===== src/rtl/pipelined_barrel_shifter_pkg.sv =====
`default_nettype none
// ============================================================================
// Module      : pipelined_barrel_shifter_pkg
// Description : Shared mode and direction encodings for the pipelined shifter.
// Revision    : 1.0 - initial release
// ============================================================================
package pipelined_barrel_shifter_pkg;

  localparam logic [1:0] MODE_ROT = 2'b00;
  localparam logic [1:0] MODE_LSL = 2'b01;
  localparam logic [1:0] MODE_ASR = 2'b10;

  localparam logic DIR_RIGHT = 1'b0;
  localparam logic DIR_LEFT  = 1'b1;

endpackage
`default_nettype wire


===== src/rtl/pipelined_barrel_shifter_shift_stage.sv =====
`default_nettype none
// ============================================================================
// Module      : shift_stage
// Description : One log2 stage: conditional shift by DIST plus stage registers.
//               Optional zero flag under BARREL_ZERO_FLAG_EN.
// Revision    : 1.0 - initial release
// ============================================================================
module shift_stage
  import pipelined_barrel_shifter_pkg::*;
#(
  parameter int WIDTH = 8,
  parameter int DIST  = 1,
  parameter int SW    = $clog2(WIDTH)
`ifdef BARREL_ZERO_FLAG_EN
  , parameter bit ZFLAG = 1'b0
`endif
) (
  input  logic             clk,
  input  logic             rst,
  input  logic             adv,
  input  logic             in_valid,
  input  logic [WIDTH-1:0] in_data,
  input  logic [SW-1:0]    in_amt,
  input  logic [1:0]       in_mode,
  input  logic             in_dir,
  output logic             out_valid,
  output logic [WIDTH-1:0] out_data,
  output logic [SW-1:0]    out_amt,
  output logic [1:0]       out_mode,
  output logic             out_dir
`ifdef BARREL_ZERO_FLAG_EN
  , output logic           out_zero
`endif
);

  localparam int            BIT    = $clog2(DIST);
  // Amount bits at or below this stage are consumed; only the higher ones travel on.
  localparam logic [SW-1:0] c_keep = ~SW'(2 * DIST - 1);

  logic [DIST-1:0]  w_fill_r;
  logic [DIST-1:0]  w_fill_l;
  logic [WIDTH-1:0] w_shifted;
  logic [WIDTH-1:0] w_next;

  logic             r_valid;
  logic [WIDTH-1:0] r_data;
  logic [SW-1:0]    r_amt;
  logic [1:0]       r_mode;
  logic             r_dir;

  // Arithmetic right refills with the current MSB, which earlier stages preserve.
  always_comb begin
    w_fill_r = in_data[DIST-1:0];
    w_fill_l = in_data[WIDTH-1:WIDTH-DIST];
    if (in_mode == MODE_LSL) begin
      w_fill_r = '0;
      w_fill_l = '0;
    end else if (in_mode == MODE_ASR) begin
      w_fill_r = {DIST{in_data[WIDTH-1]}};
      w_fill_l = '0;
    end
    if (in_dir == DIR_LEFT) begin
      w_shifted = {in_data[WIDTH-DIST-1:0], w_fill_l};
    end else begin
      w_shifted = {w_fill_r, in_data[WIDTH-1:DIST]};
    end
    w_next = in_amt[BIT] ? w_shifted : in_data;
  end

  always_ff @(posedge clk or posedge rst) begin
    if (rst) begin
      r_valid <= 1'b0;
      r_data  <= '0;
      r_amt   <= '0;
      r_mode  <= '0;
      r_dir   <= 1'b0;
    end else if (adv) begin
      r_valid <= in_valid;
      r_data  <= w_next;
      r_amt   <= in_amt & c_keep;
      r_mode  <= in_mode;
      r_dir   <= in_dir;
    end
  end

  assign out_valid = r_valid;
  assign out_data  = r_data;
  assign out_amt   = r_amt;
  assign out_mode  = r_mode;
  assign out_dir   = r_dir;

`ifdef BARREL_ZERO_FLAG_EN
  generate
    if (ZFLAG) begin : g_zero
      logic r_zero;
      always_ff @(posedge clk or posedge rst) begin
        if (rst) begin
          r_zero <= 1'b1;
        end else if (adv) begin
          r_zero <= (w_next == '0);
        end
      end
      assign out_zero = r_zero;
    end else begin : g_no_zero
      assign out_zero = 1'b1;
    end
  endgenerate
`endif

endmodule
`default_nettype wire


===== src/rtl/pipelined_barrel_shifter.sv =====
`default_nettype none
// ============================================================================
// Module      : pipelined_barrel_shifter
// Description : Pipelined rotate/logical/arithmetic shifter, one stage per amount
//               bit, valid/ready on both sides. Optional out_zero: BARREL_ZERO_FLAG_EN.
// Revision    : 1.0 - initial release
// ============================================================================
module pipelined_barrel_shifter
  import pipelined_barrel_shifter_pkg::*;
#(
  parameter int WIDTH = 8,
  parameter int SW    = $clog2(WIDTH)
) (
  input  logic             clk,
  input  logic             rst,
  input  logic             in_valid,
  output logic             in_ready,
  input  logic [WIDTH-1:0] in_data,
  input  logic [SW-1:0]    in_amt,
  input  logic [1:0]       in_mode,
  input  logic             in_dir,
  output logic             out_valid,
  input  logic             out_ready,
  output logic [WIDTH-1:0] out_data
`ifdef BARREL_ZERO_FLAG_EN
  , output logic           out_zero
`endif
);

  logic             w_adv;
  logic             w_valid [0:SW];
  logic [WIDTH-1:0] w_data  [0:SW];
  logic [SW-1:0]    w_amt   [0:SW];
  logic [1:0]       w_mode  [0:SW];
  logic             w_dir   [0:SW];

  // Whole pipe moves together; a held output freezes every stage.
  assign w_adv    = out_ready | ~out_valid;
  assign in_ready = w_adv;

  assign w_valid[0] = in_valid;
  assign w_data[0]  = in_data;
  assign w_amt[0]   = in_amt;
  assign w_mode[0]  = in_mode;
  assign w_dir[0]   = in_dir;

`ifdef BARREL_ZERO_FLAG_EN
  logic [SW-1:0] w_zero;
  // Only the final stage computes a real flag; the others tie to 1.
  assign out_zero = &w_zero;
`endif

  generate
    for (genvar k = 0; k < SW; k++) begin : g_stage
      shift_stage #(
        .WIDTH (WIDTH),
        .DIST  (1 << k),
        .SW    (SW)
`ifdef BARREL_ZERO_FLAG_EN
        , .ZFLAG (k == SW - 1)
`endif
      ) u_stage (
        .clk       (clk),
        .rst       (rst),
        .adv       (w_adv),
        .in_valid  (w_valid[k]),
        .in_data   (w_data[k]),
        .in_amt    (w_amt[k]),
        .in_mode   (w_mode[k]),
        .in_dir    (w_dir[k]),
        .out_valid (w_valid[k+1]),
        .out_data  (w_data[k+1]),
        .out_amt   (w_amt[k+1]),
        .out_mode  (w_mode[k+1]),
        .out_dir   (w_dir[k+1])
`ifdef BARREL_ZERO_FLAG_EN
        , .out_zero (w_zero[k])
`endif
      );
    end
  endgenerate

  assign out_valid = w_valid[SW];
  assign out_data  = w_data[SW];

endmodule
`default_nettype wire


===== config.mk =====
export PLATFORM = asap7
export DESIGN_NAME = pipelined_barrel_shifter
export DESIGN_NICKNAME = d
export VERILOG_FILES = /design/src/rtl/pipelined_barrel_shifter_pkg.sv /design/src/rtl/pipelined_barrel_shifter_shift_stage.sv /design/src/rtl/pipelined_barrel_shifter.sv
export SDC_FILE = /design/constraint.sdc
export NUM_CORES = 1
export LEC_CHECK = 0
export BUFFER_PORTS_ARGS = -buffer_cell BUFx2_ASAP7_75t_R
export CORE_ASPECT_RATIO = 1.75
export CORE_MARGIN = 1.2
export CORE_UTILIZATION = 50
export CORNER = TC
export DETAILED_ROUTE_END_ITERATION = 8
export PLACE_DENSITY = 0.71
export SYNTH_ARGS = -nofsm -noshare
export SYNTH_HDL_FRONTEND = slang
export SYNTH_HIERARCHICAL = 1
export SYNTH_MINIMUM_KEEP_SIZE = 0
export SYNTH_SLANG_ARGS = --single-unit

===== constraint.sdc =====
# times in ps, capacitances in fF
create_clock -name clk -period 280 [get_ports clk]
set_input_delay 14 -clock clk [delete_from_list [all_inputs] [get_ports clk]]
set_output_delay 14 -clock clk [all_outputs]
set_load 0.5 [all_outputs]

==> results.sh, run 1 <==
export IMPL_outcome="finished, violations left"
export IMPL_violations="hold timing"
export IMPL_fin_util=0.622
export IMPL_cp_slowest_cell="DFFASRHQNx1"
export IMPL_num_fill_cells=348
export IMPL_cp_data_arrival_time_ps=289
export IMPL_cp_start_kind="flop"
export IMPL_rows=39
export IMPL_drtIter0Drc=31
export IMPL_final_cell_mix="INVx1 (57), BUFx2 (49), DFFASRHQNx1 (36), TIEHIx1 (36), NAND2x1 (27)"
export IMPL_p_per_area_nw_per_um2=19500
export IMPL_final_cells=415
export IMPL_dr_pass1_iters=4
export IMPL_ir_worst_vdd_uv=4200
export IMPL_place_area_sq_um=38.0
export IMPL_grt_pass1_wl_um=970
export IMPL_crit_path_max_incr_delay_ps=69
export IMPL_reg2reg_from="g_stage[2].u_stage/out_valid$_DFFE_PP0P_"
export IMPL_finalCritPeriodShare=0.906
export IMPL_dieArea_sq_um=114
export IMPL_end_kind="flop"
export IMPL_clk_pin_slew_ps=32
export IMPL_cts_root_buf="BUFx2"
export IMPL_seq_area_sq_um=13.6
export IMPL_start_util=0.522
export IMPL_cp_required_ps=315
export IMPL_syn_area_sq_um=33.5
export IMPL_dieWidth_um=8.59
export IMPL_drive_above_1_share=0.365
export IMPL_maxCapViolations=0
export IMPL_design_area_sq_um=40.0
export IMPL_cts_sinks=36
export IMPL_place_inst=391
export IMPL_total_leakage_power_uw=0.0247
export IMPL_clock_latency_ps=53
export IMPL_cts_tree="done"
export IMPL_worst_slack_ps=26.2
export IMPL_worst_path_max_fanout=34
export IMPL_final_net_count=355
export IMPL_die_y_um=13.2
export IMPL_top_level_ports=28
export IMPL_min_path_type="in2async"
export IMPL_post_drt_via_cell_ratio=5.61
export IMPL_io_buffers=27
export IMPL_routed_wl_um=575
export IMPL_crit_type="reg2reg"
export IMPL_worst_pin_slew_ps=117
export IMPL_fp_coreArea_sq_um=64.3
export IMPL_multiInputGateArea_sq_um=15.4
export IMPL_finalSetupTns_ps=0
export IMPL_slew_headroom=0.635
export IMPL_ant_nets=0
export IMPL_synth_area_per_cell_sq_um=0.127
export IMPL_cp_cell_sequence="INVx1 -> NAND2x2 -> BUFx6f -> INVx6 -> OR2x4 -> OA222x2"
export IMPL_layout_min_cycle_time_ps=254
export IMPL_place_detailed_hpwl_um=463
export IMPL_drc_errors=0
export IMPL_finClkSkew_ps=5.40
export IMPL_fmax_mhz=3940
export IMPL_cts_max_level=2
export IMPL_ff2ff_path_depth=6
export IMPL_wl_per_cell_um=1.39
export IMPL_overflow=0
export IMPL_layout_commonest_cell="INVx1"
export IMPL_antenna_cells=0
export IMPL_hold_ws_ps=-1.61
export IMPL_finalSetupViolCount=0
export IMPL_clockBufferDepth=2
export IMPL_place_congestion=0.487
export IMPL_vias=2327
export IMPL_drv_slew=0
export IMPL_rsz0062_at_grt="false"
export IMPL_cts_resized_gates=0
export IMPL_area_growth_pct=19.1
export IMPL_yosysWarnings=35
export IMPL_finalHoldViolations=3
export IMPL_r2r_setup_slack_ps=26
export IMPL_cts_inserted_buffers=5
export IMPL_first_global_vias=2250
export IMPL_track_usage=0.0655
export IMPL_r2r_end="g_stage[2].u_stage/out_data[5]$_DFFE_PP0P_"
export IMPL_grt_max_degree=35
export IMPL_post_place_ws_ps=35.8
export IMPL_netlist_instances=265
==> where the power goes <==
group | total, uW | internal (uW) | switching [uW]
registers | 277 | 243 | 33.8
logic | 412 | 206 | 206
clock network | 90.0 | 42.0 | 48.0
==> critical path, delay by kind of cell (launching register included) <==
| family | cells | cell delay, ps |
|---|---|---|
| flops | 1 | 69 |
| compound gates | 1 | 34 |
| simple gates | 2 | 46 |
| buf+inv | 3 | 80 |
==> layout make-up <==
class,instances,area share
timing repair buffer,48,0.0905
tie,36,0.0394
clock buffer,7,0.0179
inverter,61,0.0697
sequential,36,0.341
tap,78,0.0569
multi-input combinational,149,0.384
==> metrics by stage <==
step / power, uW / hold WS (ps)
floorplan: 642 / 11.6
global placement: 689 / 36.5
detailed placement: 693 / 36.3
CTS: 782 / 0.452
global route: 810 / 0.155
finish: 779 / -1.61
==> state kept, by name (all words and copies together) (netlist names) <==
name	flops
g_stage.u_stage/out_dir	2
g_stage.u_stage/out_data	24
g_stage.u_stage/out_mode	4
g_stage.u_stage/out_valid	3
g_stage.u_stage/out_amt	3
==> routing by layer <==
| layer | GRT usage | wire length, um |
|---|---|---|
| M7 | 0 | 0 |
| M6 | 0 | 0 |
| M5 | 0.0247 | 17 |
| M4 | 0.0236 | 36 |
| M3 | 0.168 | 351 |
| M2 | 0.0965 | 170 |
==> what timing repair did <==
item / in CTS / in global routing
hold endpoints to repair: 48 / 0
setup buffers: 0 / 0
hold buffers: 17 / 0
endpoints found under the setup margin: 0 / 0
==> worst max-delay path by stage <==
stage               slack, ps                                     start                                    endpoint  cells past startpoint
finish                     26  g_stage[2].u_stage/out_valid$_DFFE_PP0P_  g_stage[2].u_stage/out_data[5]$_DFFE_PP0P_                      6
CTS                        30  g_stage[2].u_stage/out_valid$_DFFE_PP0P_  g_stage[2].u_stage/out_data[4]$_DFFE_PP0P_                      6
floorplan                  50  g_stage[2].u_stage/out_valid$_DFFE_PP0P_  g_stage[0].u_stage/out_data[1]$_DFFE_PP0P_                      6
global placement           38  g_stage[2].u_stage/out_valid$_DFFE_PP0P_  g_stage[2].u_stage/out_data[5]$_DFFE_PP0P_                      6
global route               21  g_stage[2].u_stage/out_valid$_DFFE_PP0P_  g_stage[2].u_stage/out_data[4]$_DFFE_PP0P_                      6
detailed placement         36  g_stage[2].u_stage/out_valid$_DFFE_PP0P_  g_stage[2].u_stage/out_data[4]$_DFFE_PP0P_                      6
(Power assumes the default switching activity.)
==> inputs of run 2 (changes only) <==
--- a/config.mk
+++ b/config.mk
@@ -11,7 +11,7 @@
 export CORE_UTILIZATION = 50
 export CORNER = TC
 export DETAILED_ROUTE_END_ITERATION = 8
-export PLACE_DENSITY = 0.71
+export PLACE_DENSITY_LB_ADDON = 0.1
 export SYNTH_ARGS = -nofsm -noshare
 export SYNTH_HDL_FRONTEND = slang
 export SYNTH_HIERARCHICAL = 1
==> constraint.sdc (replaced) <==
# times in ps, capacitances in fF
create_clock -name clk -period 280 [get_ports clk]
set_input_delay 0 -clock clk [delete_from_list [all_inputs] [get_ports clk]]
set_output_delay 0 -clock clk [all_outputs]
set_load 0.5 [all_outputs]
==> results.sh, run 2 (synthesis gave the netlist of run 1 again) <==
export IMPL_outcome="finished, final reports clean"
export IMPL_min_path_type="in2reg"
export IMPL_fin_util=0.651
export IMPL_place_congestion=0.514
export IMPL_num_fill_cells=351
export IMPL_die_y_um=13.2
export IMPL_slew_headroom=0.645
export IMPL_start_util=0.522
export IMPL_crit_top_cell="INVx1"
export IMPL_cp_start_kind="flop"
export IMPL_vias=2425
export IMPL_top_level_ports=28
export IMPL_total_leakage_power_uw=0.0265
export IMPL_cp_required_ps=318
export IMPL_clk_pin_slew_ps=33
export IMPL_finalCritPeriodShare=0.902
export IMPL_cts_sinks=36
export IMPL_finalHoldViolations=0
export IMPL_place_detailed_hpwl_um=495
export IMPL_rsz0062_at_grt="false"
export IMPL_cts_resized_gates=0
export IMPL_cp_cell_sequence="INVx1 -> NAND2x2 -> INVx1 -> BUFx3 -> NAND2x1 -> OA21x2 -> BUFx2"
export IMPL_cts_hold_buffers=41
export IMPL_clockBufferDepth=2
export IMPL_final_cell_mix="BUFx2 (74), INVx1 (57), DFFASRHQNx1 (36), TIEHIx1 (36), NAND2x1 (27)"
export IMPL_cts_inserted_buffers=5
export IMPL_antenna_cells=0
export IMPL_finalSetupTns_ps=0
export IMPL_ff2ff_path_depth=7
export IMPL_dieWidth_um=8.59
export IMPL_r2r_setup_slack_ps=27
export IMPL_cts_tree="done"
export IMPL_p_per_area_nw_per_um2=19000
export IMPL_drive_above_1_share=0.410
export IMPL_grt_max_degree=20
export IMPL_post_drt_via_cell_ratio=5.50
export IMPL_cp_slowest_cell="DFFASRHQNx1"
export IMPL_startpoint="g_stage[2].u_stage/out_valid$_DFFE_PP0P_"
export IMPL_area_growth_pct=24.6
export IMPL_cts_root_buf="BUFx2"
export IMPL_worst_pin_slew_ps=114
export IMPL_crit_path_max_incr_delay_ps=67
export IMPL_cts_setup_buffers=0
export IMPL_ant_nets=0
export IMPL_worst_slack_ps=27.5
export IMPL_cts_max_level=2
export IMPL_clock_latency_ps=53
export IMPL_finClkSkew_ps=5.24
export IMPL_cp_data_arrival_time_ps=290
export IMPL_crit_type="reg2reg"
export IMPL_finalSetupViolCount=0
export IMPL_dr_pass1_iters=3
export IMPL_cp_endpoint="g_stage[0].u_stage/out_amt[1]$_DFFE_PP0P_"
export IMPL_rows=39
export IMPL_layout_commonest_cell="BUFx2"
export IMPL_dieArea_sq_um=114
export IMPL_overflow=0
export IMPL_io_buffers=27
export IMPL_drtIter0Drc=33
export IMPL_worst_path_max_fanout=9
export IMPL_fmax_mhz=3960
export IMPL_end_kind="flop"
export IMPL_drv_slew=0
export IMPL_reg2reg_from="g_stage[2].u_stage/out_valid$_DFFE_PP0P_"
export IMPL_largest_reg_flops=24
export IMPL_layout_min_cycle_time_ps=253
export IMPL_track_usage=0.0697
export IMPL_hold_ws_ps=4.89
export IMPL_ir_worst_vdd_uv=3940
export IMPL_post_place_ws_ps=45.8
export IMPL_fp_coreArea_sq_um=64.3
export IMPL_wl_per_cell_um=1.37
export IMPL_drc_errors=0
export IMPL_grt_pass1_wl_um=1020
export IMPL_final_net_count=380
export IMPL_first_global_vias=2368
export IMPL_r2r_end="g_stage[0].u_stage/out_amt[1]$_DFFE_PP0P_"
export IMPL_routed_wl_um=606
export IMPL_maxCapViolations=0
-- run 2: cell count changes in the layout (fill, tap and decap cells not counted) --
cell / delta
BUFx10: +1
BUFx2: +25
BUFx3: +1
BUFx8: -2
INVx3: +1
-- run 2: critical path: cells and delay by family, from the launching register on --
kind                   cells  cell delay, ps
AO/OA/AOI/OAI              1              22
buffers and inverters      4             108
flip-flops                 1              67
AND/OR/NAND/NOR            2              38
-- run 2: per-stage QoR --
step / std cells / instance area (sq um) / total power (uW)
final: 441 / 41.8 / 792
after global routing: 441 / 41.8 / 825
after CTS: 441 / 41.8 / 797
after detailed placement: 392 / 38.1 / 698
after global placement: 392 / 38.1 / 694
after floorplan: 295 / 34.9 / 642
-- run 2: report_power, final --
part / switching [uW] / internal, uW / leakage [uW]
logic: 211 / 216 / 0.0192
clock network: 50.2 / 38.0 / 0.000793
registers: 34.0 / 243 / 0.00652
-- run 2: final cells by class --
type | count | area [sq um] | share of cell area
Clock buffer | 7 | 0.642 | 0.0153
Clock inverter | 1 | 0.0729 | 0.00174
Inverter | 61 | 2.78 | 0.0666
Multi-Input combinational cell | 149 | 15.4 | 0.367
Sequential cell | 36 | 13.6 | 0.326
Tap cell | 78 | 2.27 | 0.0544
Tie cell | 36 | 1.57 | 0.0377
Timing Repair Buffer | 73 | 5.45 | 0.130
-- run 2: how the worst min path moves through the flow --
| stage | startpoint | endpoint | slack (ps) | depth (start not counted) |
|---|---|---|---|---|
| floorplan | rst | g_stage[2].u_stage/out_data[0]$_DFFE_PP0P_ | -2 | 1 |
| global placement | rst | g_stage[2].u_stage/out_valid$_DFFE_PP0P_ | 23 | 2 |
| detailed placement | rst | g_stage[2].u_stage/out_valid$_DFFE_PP0P_ | 23 | 2 |
| CTS | in_mode[0] | g_stage[0].u_stage/out_mode[0]$_DFFE_PP0P_ | 1 | 4 |
| finish | in_mode[0] | g_stage[0].u_stage/out_mode[0]$_DFFE_PP0P_ | 5 | 4 |
| global route | in_mode[0] | g_stage[0].u_stage/out_mode[0]$_DFFE_PP0P_ | 0.8 | 4 |
-- run 2: layer usage --
metal	vias to the layer above	routed length, um	track usage
M1	997	-	-
M2	1339	175	0.102
M3	77	377	0.182
M4	12	36	0.0218
M5	0	16	0.0261
M6	0	0	0
M7	-	0	0
==> inputs of run 3 (changes only) <==
--- a/config.mk
+++ b/config.mk
@@ -10,6 +10,7 @@
 export CORE_MARGIN = 1.2
 export CORE_UTILIZATION = 50
 export CORNER = TC
+export CTS_BUF_LIST = BUFx4_ASAP7_75t_R BUFx8_ASAP7_75t_R BUFx16f_ASAP7_75t_R
 export DETAILED_ROUTE_END_ITERATION = 8
 export PLACE_DENSITY_LB_ADDON = 0.1
 export SYNTH_ARGS = -nofsm -noshare
==> results.sh, run 3 (synthesis gave the netlist of run 1 again) <==
export IMPL_crit_type="reg2reg"
export IMPL_finalSetupTns_ps=0
export IMPL_io_buffers=27
export IMPL_worst_pin_slew_ps=113
export IMPL_drtIter0Drc=32
export IMPL_cts_resized_gates=0
export IMPL_cts_inserted_buffers=5
export IMPL_place_detailed_hpwl_um=495
export IMPL_ant_nets=0
export IMPL_fin_util=0.648
export IMPL_total_leakage_power_uw=0.0263
export IMPL_p_per_area_nw_per_um2=19100
export IMPL_end_kind="flop"
export IMPL_cp_start_kind="flop"
export IMPL_min_path_type="in2reg"
export IMPL_cts_tree="done"
export IMPL_wl_per_cell_um=1.38
export IMPL_ir_worst_vdd_uv=4080
export IMPL_p_total_uw=794
export IMPL_drive_above_1_share=0.406
export IMPL_track_usage=0.0694
export IMPL_routed_wl_um=603
export IMPL_outcome="finished, final reports clean"
export IMPL_final_net_count=377
export IMPL_drc_errors=0
export IMPL_post_place_ws_ps=45.8
export IMPL_first_global_vias=2350
export IMPL_overflow=0
export IMPL_grt_max_degree=20
export IMPL_cts_max_level=2
export IMPL_layout_commonest_cell="BUFx2"
export IMPL_finalCritPeriodShare=0.890
export IMPL_vias=2403
export IMPL_post_drt_via_cell_ratio=5.49
export IMPL_finalSetupViolCount=0
export IMPL_cp_required_ps=320
export IMPL_clock_latency_ps=55
export IMPL_clockBufferDepth=2
export IMPL_cts_sinks=36
export IMPL_clk_pin_slew_ps=22
export IMPL_die_y_um=13.2
export IMPL_largest_reg_flops=24
export IMPL_cp_data_arrival_time_ps=289
export IMPL_start_util=0.522
export IMPL_worst_path_max_fanout=9
export IMPL_layout_min_cycle_time_ps=249
export IMPL_rows=39
export IMPL_grt_pass1_wl_um=1020
export IMPL_area_growth_pct=24.0
export IMPL_maxCapViolations=0
export IMPL_rsz0062_at_grt="false"
export IMPL_top_level_ports=28
export IMPL_hold_ws_ps=6.62
export IMPL_slew_headroom=0.646
export IMPL_fmax_mhz=4010
export IMPL_finalHoldViolations=0
export IMPL_dieArea_sq_um=114
export IMPL_antenna_cells=0
export IMPL_final_cell_mix="BUFx2 (65), INVx1 (57), DFFASRHQNx1 (36), TIEHIx1 (36), NAND2x1 (27)"
export IMPL_dr_pass1_iters=2
export IMPL_fp_coreArea_sq_um=64.3
export IMPL_drv_slew=0
export IMPL_finClkSkew_ps=3.41
export IMPL_dieWidth_um=8.59
export IMPL_place_congestion=0.514
export IMPL_num_fill_cells=356
export IMPL_cts_root_buf="BUFx4"
export IMPL_worst_slack_ps=30.7
## run 3: stage by stage
| stage | cells | area [sq um] |
|---|---|---|
| finish | 438 | 41.6 |
| global route | 438 | 41.6 |
| CTS | 438 | 41.6 |
| detailed placement | 392 | 38.1 |
| global placement | 392 | 38.1 |
| floorplan | 295 | 34.9 |
## run 3: per-layer routing
metal / vias to the layer above / routed length, um / share of wire / track usage
M4: 10 / 35 / 0.058 / 0.0215
M3: 83 / 374 / 0.62 / 0.182
M7: - / 0 / 0 / 0
M1: 992 / - / - / -
M6: 0 / 0 / 0 / 0
M2: 1316 / 176 / 0.29 / 0.102
M5: 2 / 16 / 0.027 / 0.0250
## run 3: final timing paths
kind                                                             from                                         end  slack, ps  cells past startpoint
max in group asynchronous                                         rst  g_stage[0].u_stage/out_data[4]$_DFFE_PP0P_        230                      5
max reg2reg                  g_stage[2].u_stage/out_valid$_DFFE_PP0P_   g_stage[0].u_stage/out_amt[1]$_DFFE_PP0P_         31                      7
min reg2reg                g_stage[0].u_stage/out_data[6]$_DFFE_PP0P_  g_stage[0].u_stage/out_data[6]$_DFFE_PP0P_         56                      1
max                          g_stage[2].u_stage/out_valid$_DFFE_PP0P_   g_stage[0].u_stage/out_amt[1]$_DFFE_PP0P_         31                      7
min in group asynchronous                                         rst    g_stage[2].u_stage/out_valid$_DFFE_PP0P_         17                      6
min                                                        in_mode[0]  g_stage[0].u_stage/out_mode[0]$_DFFE_PP0P_          7                      4
## run 3: where the power goes
part	leakage [uW]	internal [uW]	total (uW)	switching [uW]
sequential	0.00652	244	278	34.0
clock	0.000844	40.9	90.9	50.1
combinational	0.0190	214	425	211
total	0.0263	499	794	295
## run 3: critical path, stage by stage (launching register included)
cell and delay [ps]:
DFFASRHQNx1 63, INVx1 21, NAND2x2 22, INVx1 33, BUFx3 38, NAND2x1 16, OA21x2 22, BUFx2 17
## run 3: area by class of cell
| cell class | instances | area, sq um | area share |
|---|---|---|---|
| Multi-Input combinational cell | 149 | 15.4 | 0.369 |
| Sequential cell | 36 | 13.6 | 0.328 |
| Timing Repair Buffer | 70 | 5.23 | 0.126 |
| Inverter | 61 | 2.78 | 0.0669 |
| Tap cell | 78 | 2.27 | 0.0547 |
| Tie cell | 36 | 1.57 | 0.0378 |
| Clock buffer | 6 | 0.612 | 0.0147 |
| Clock inverter | 2 | 0.131 | 0.00315 |
## run 3: what timing repair did
action,4_1_cts,5_1_grt
hold endpoints to repair,49,0
hold buffers,38,0
setup buffers,0,0
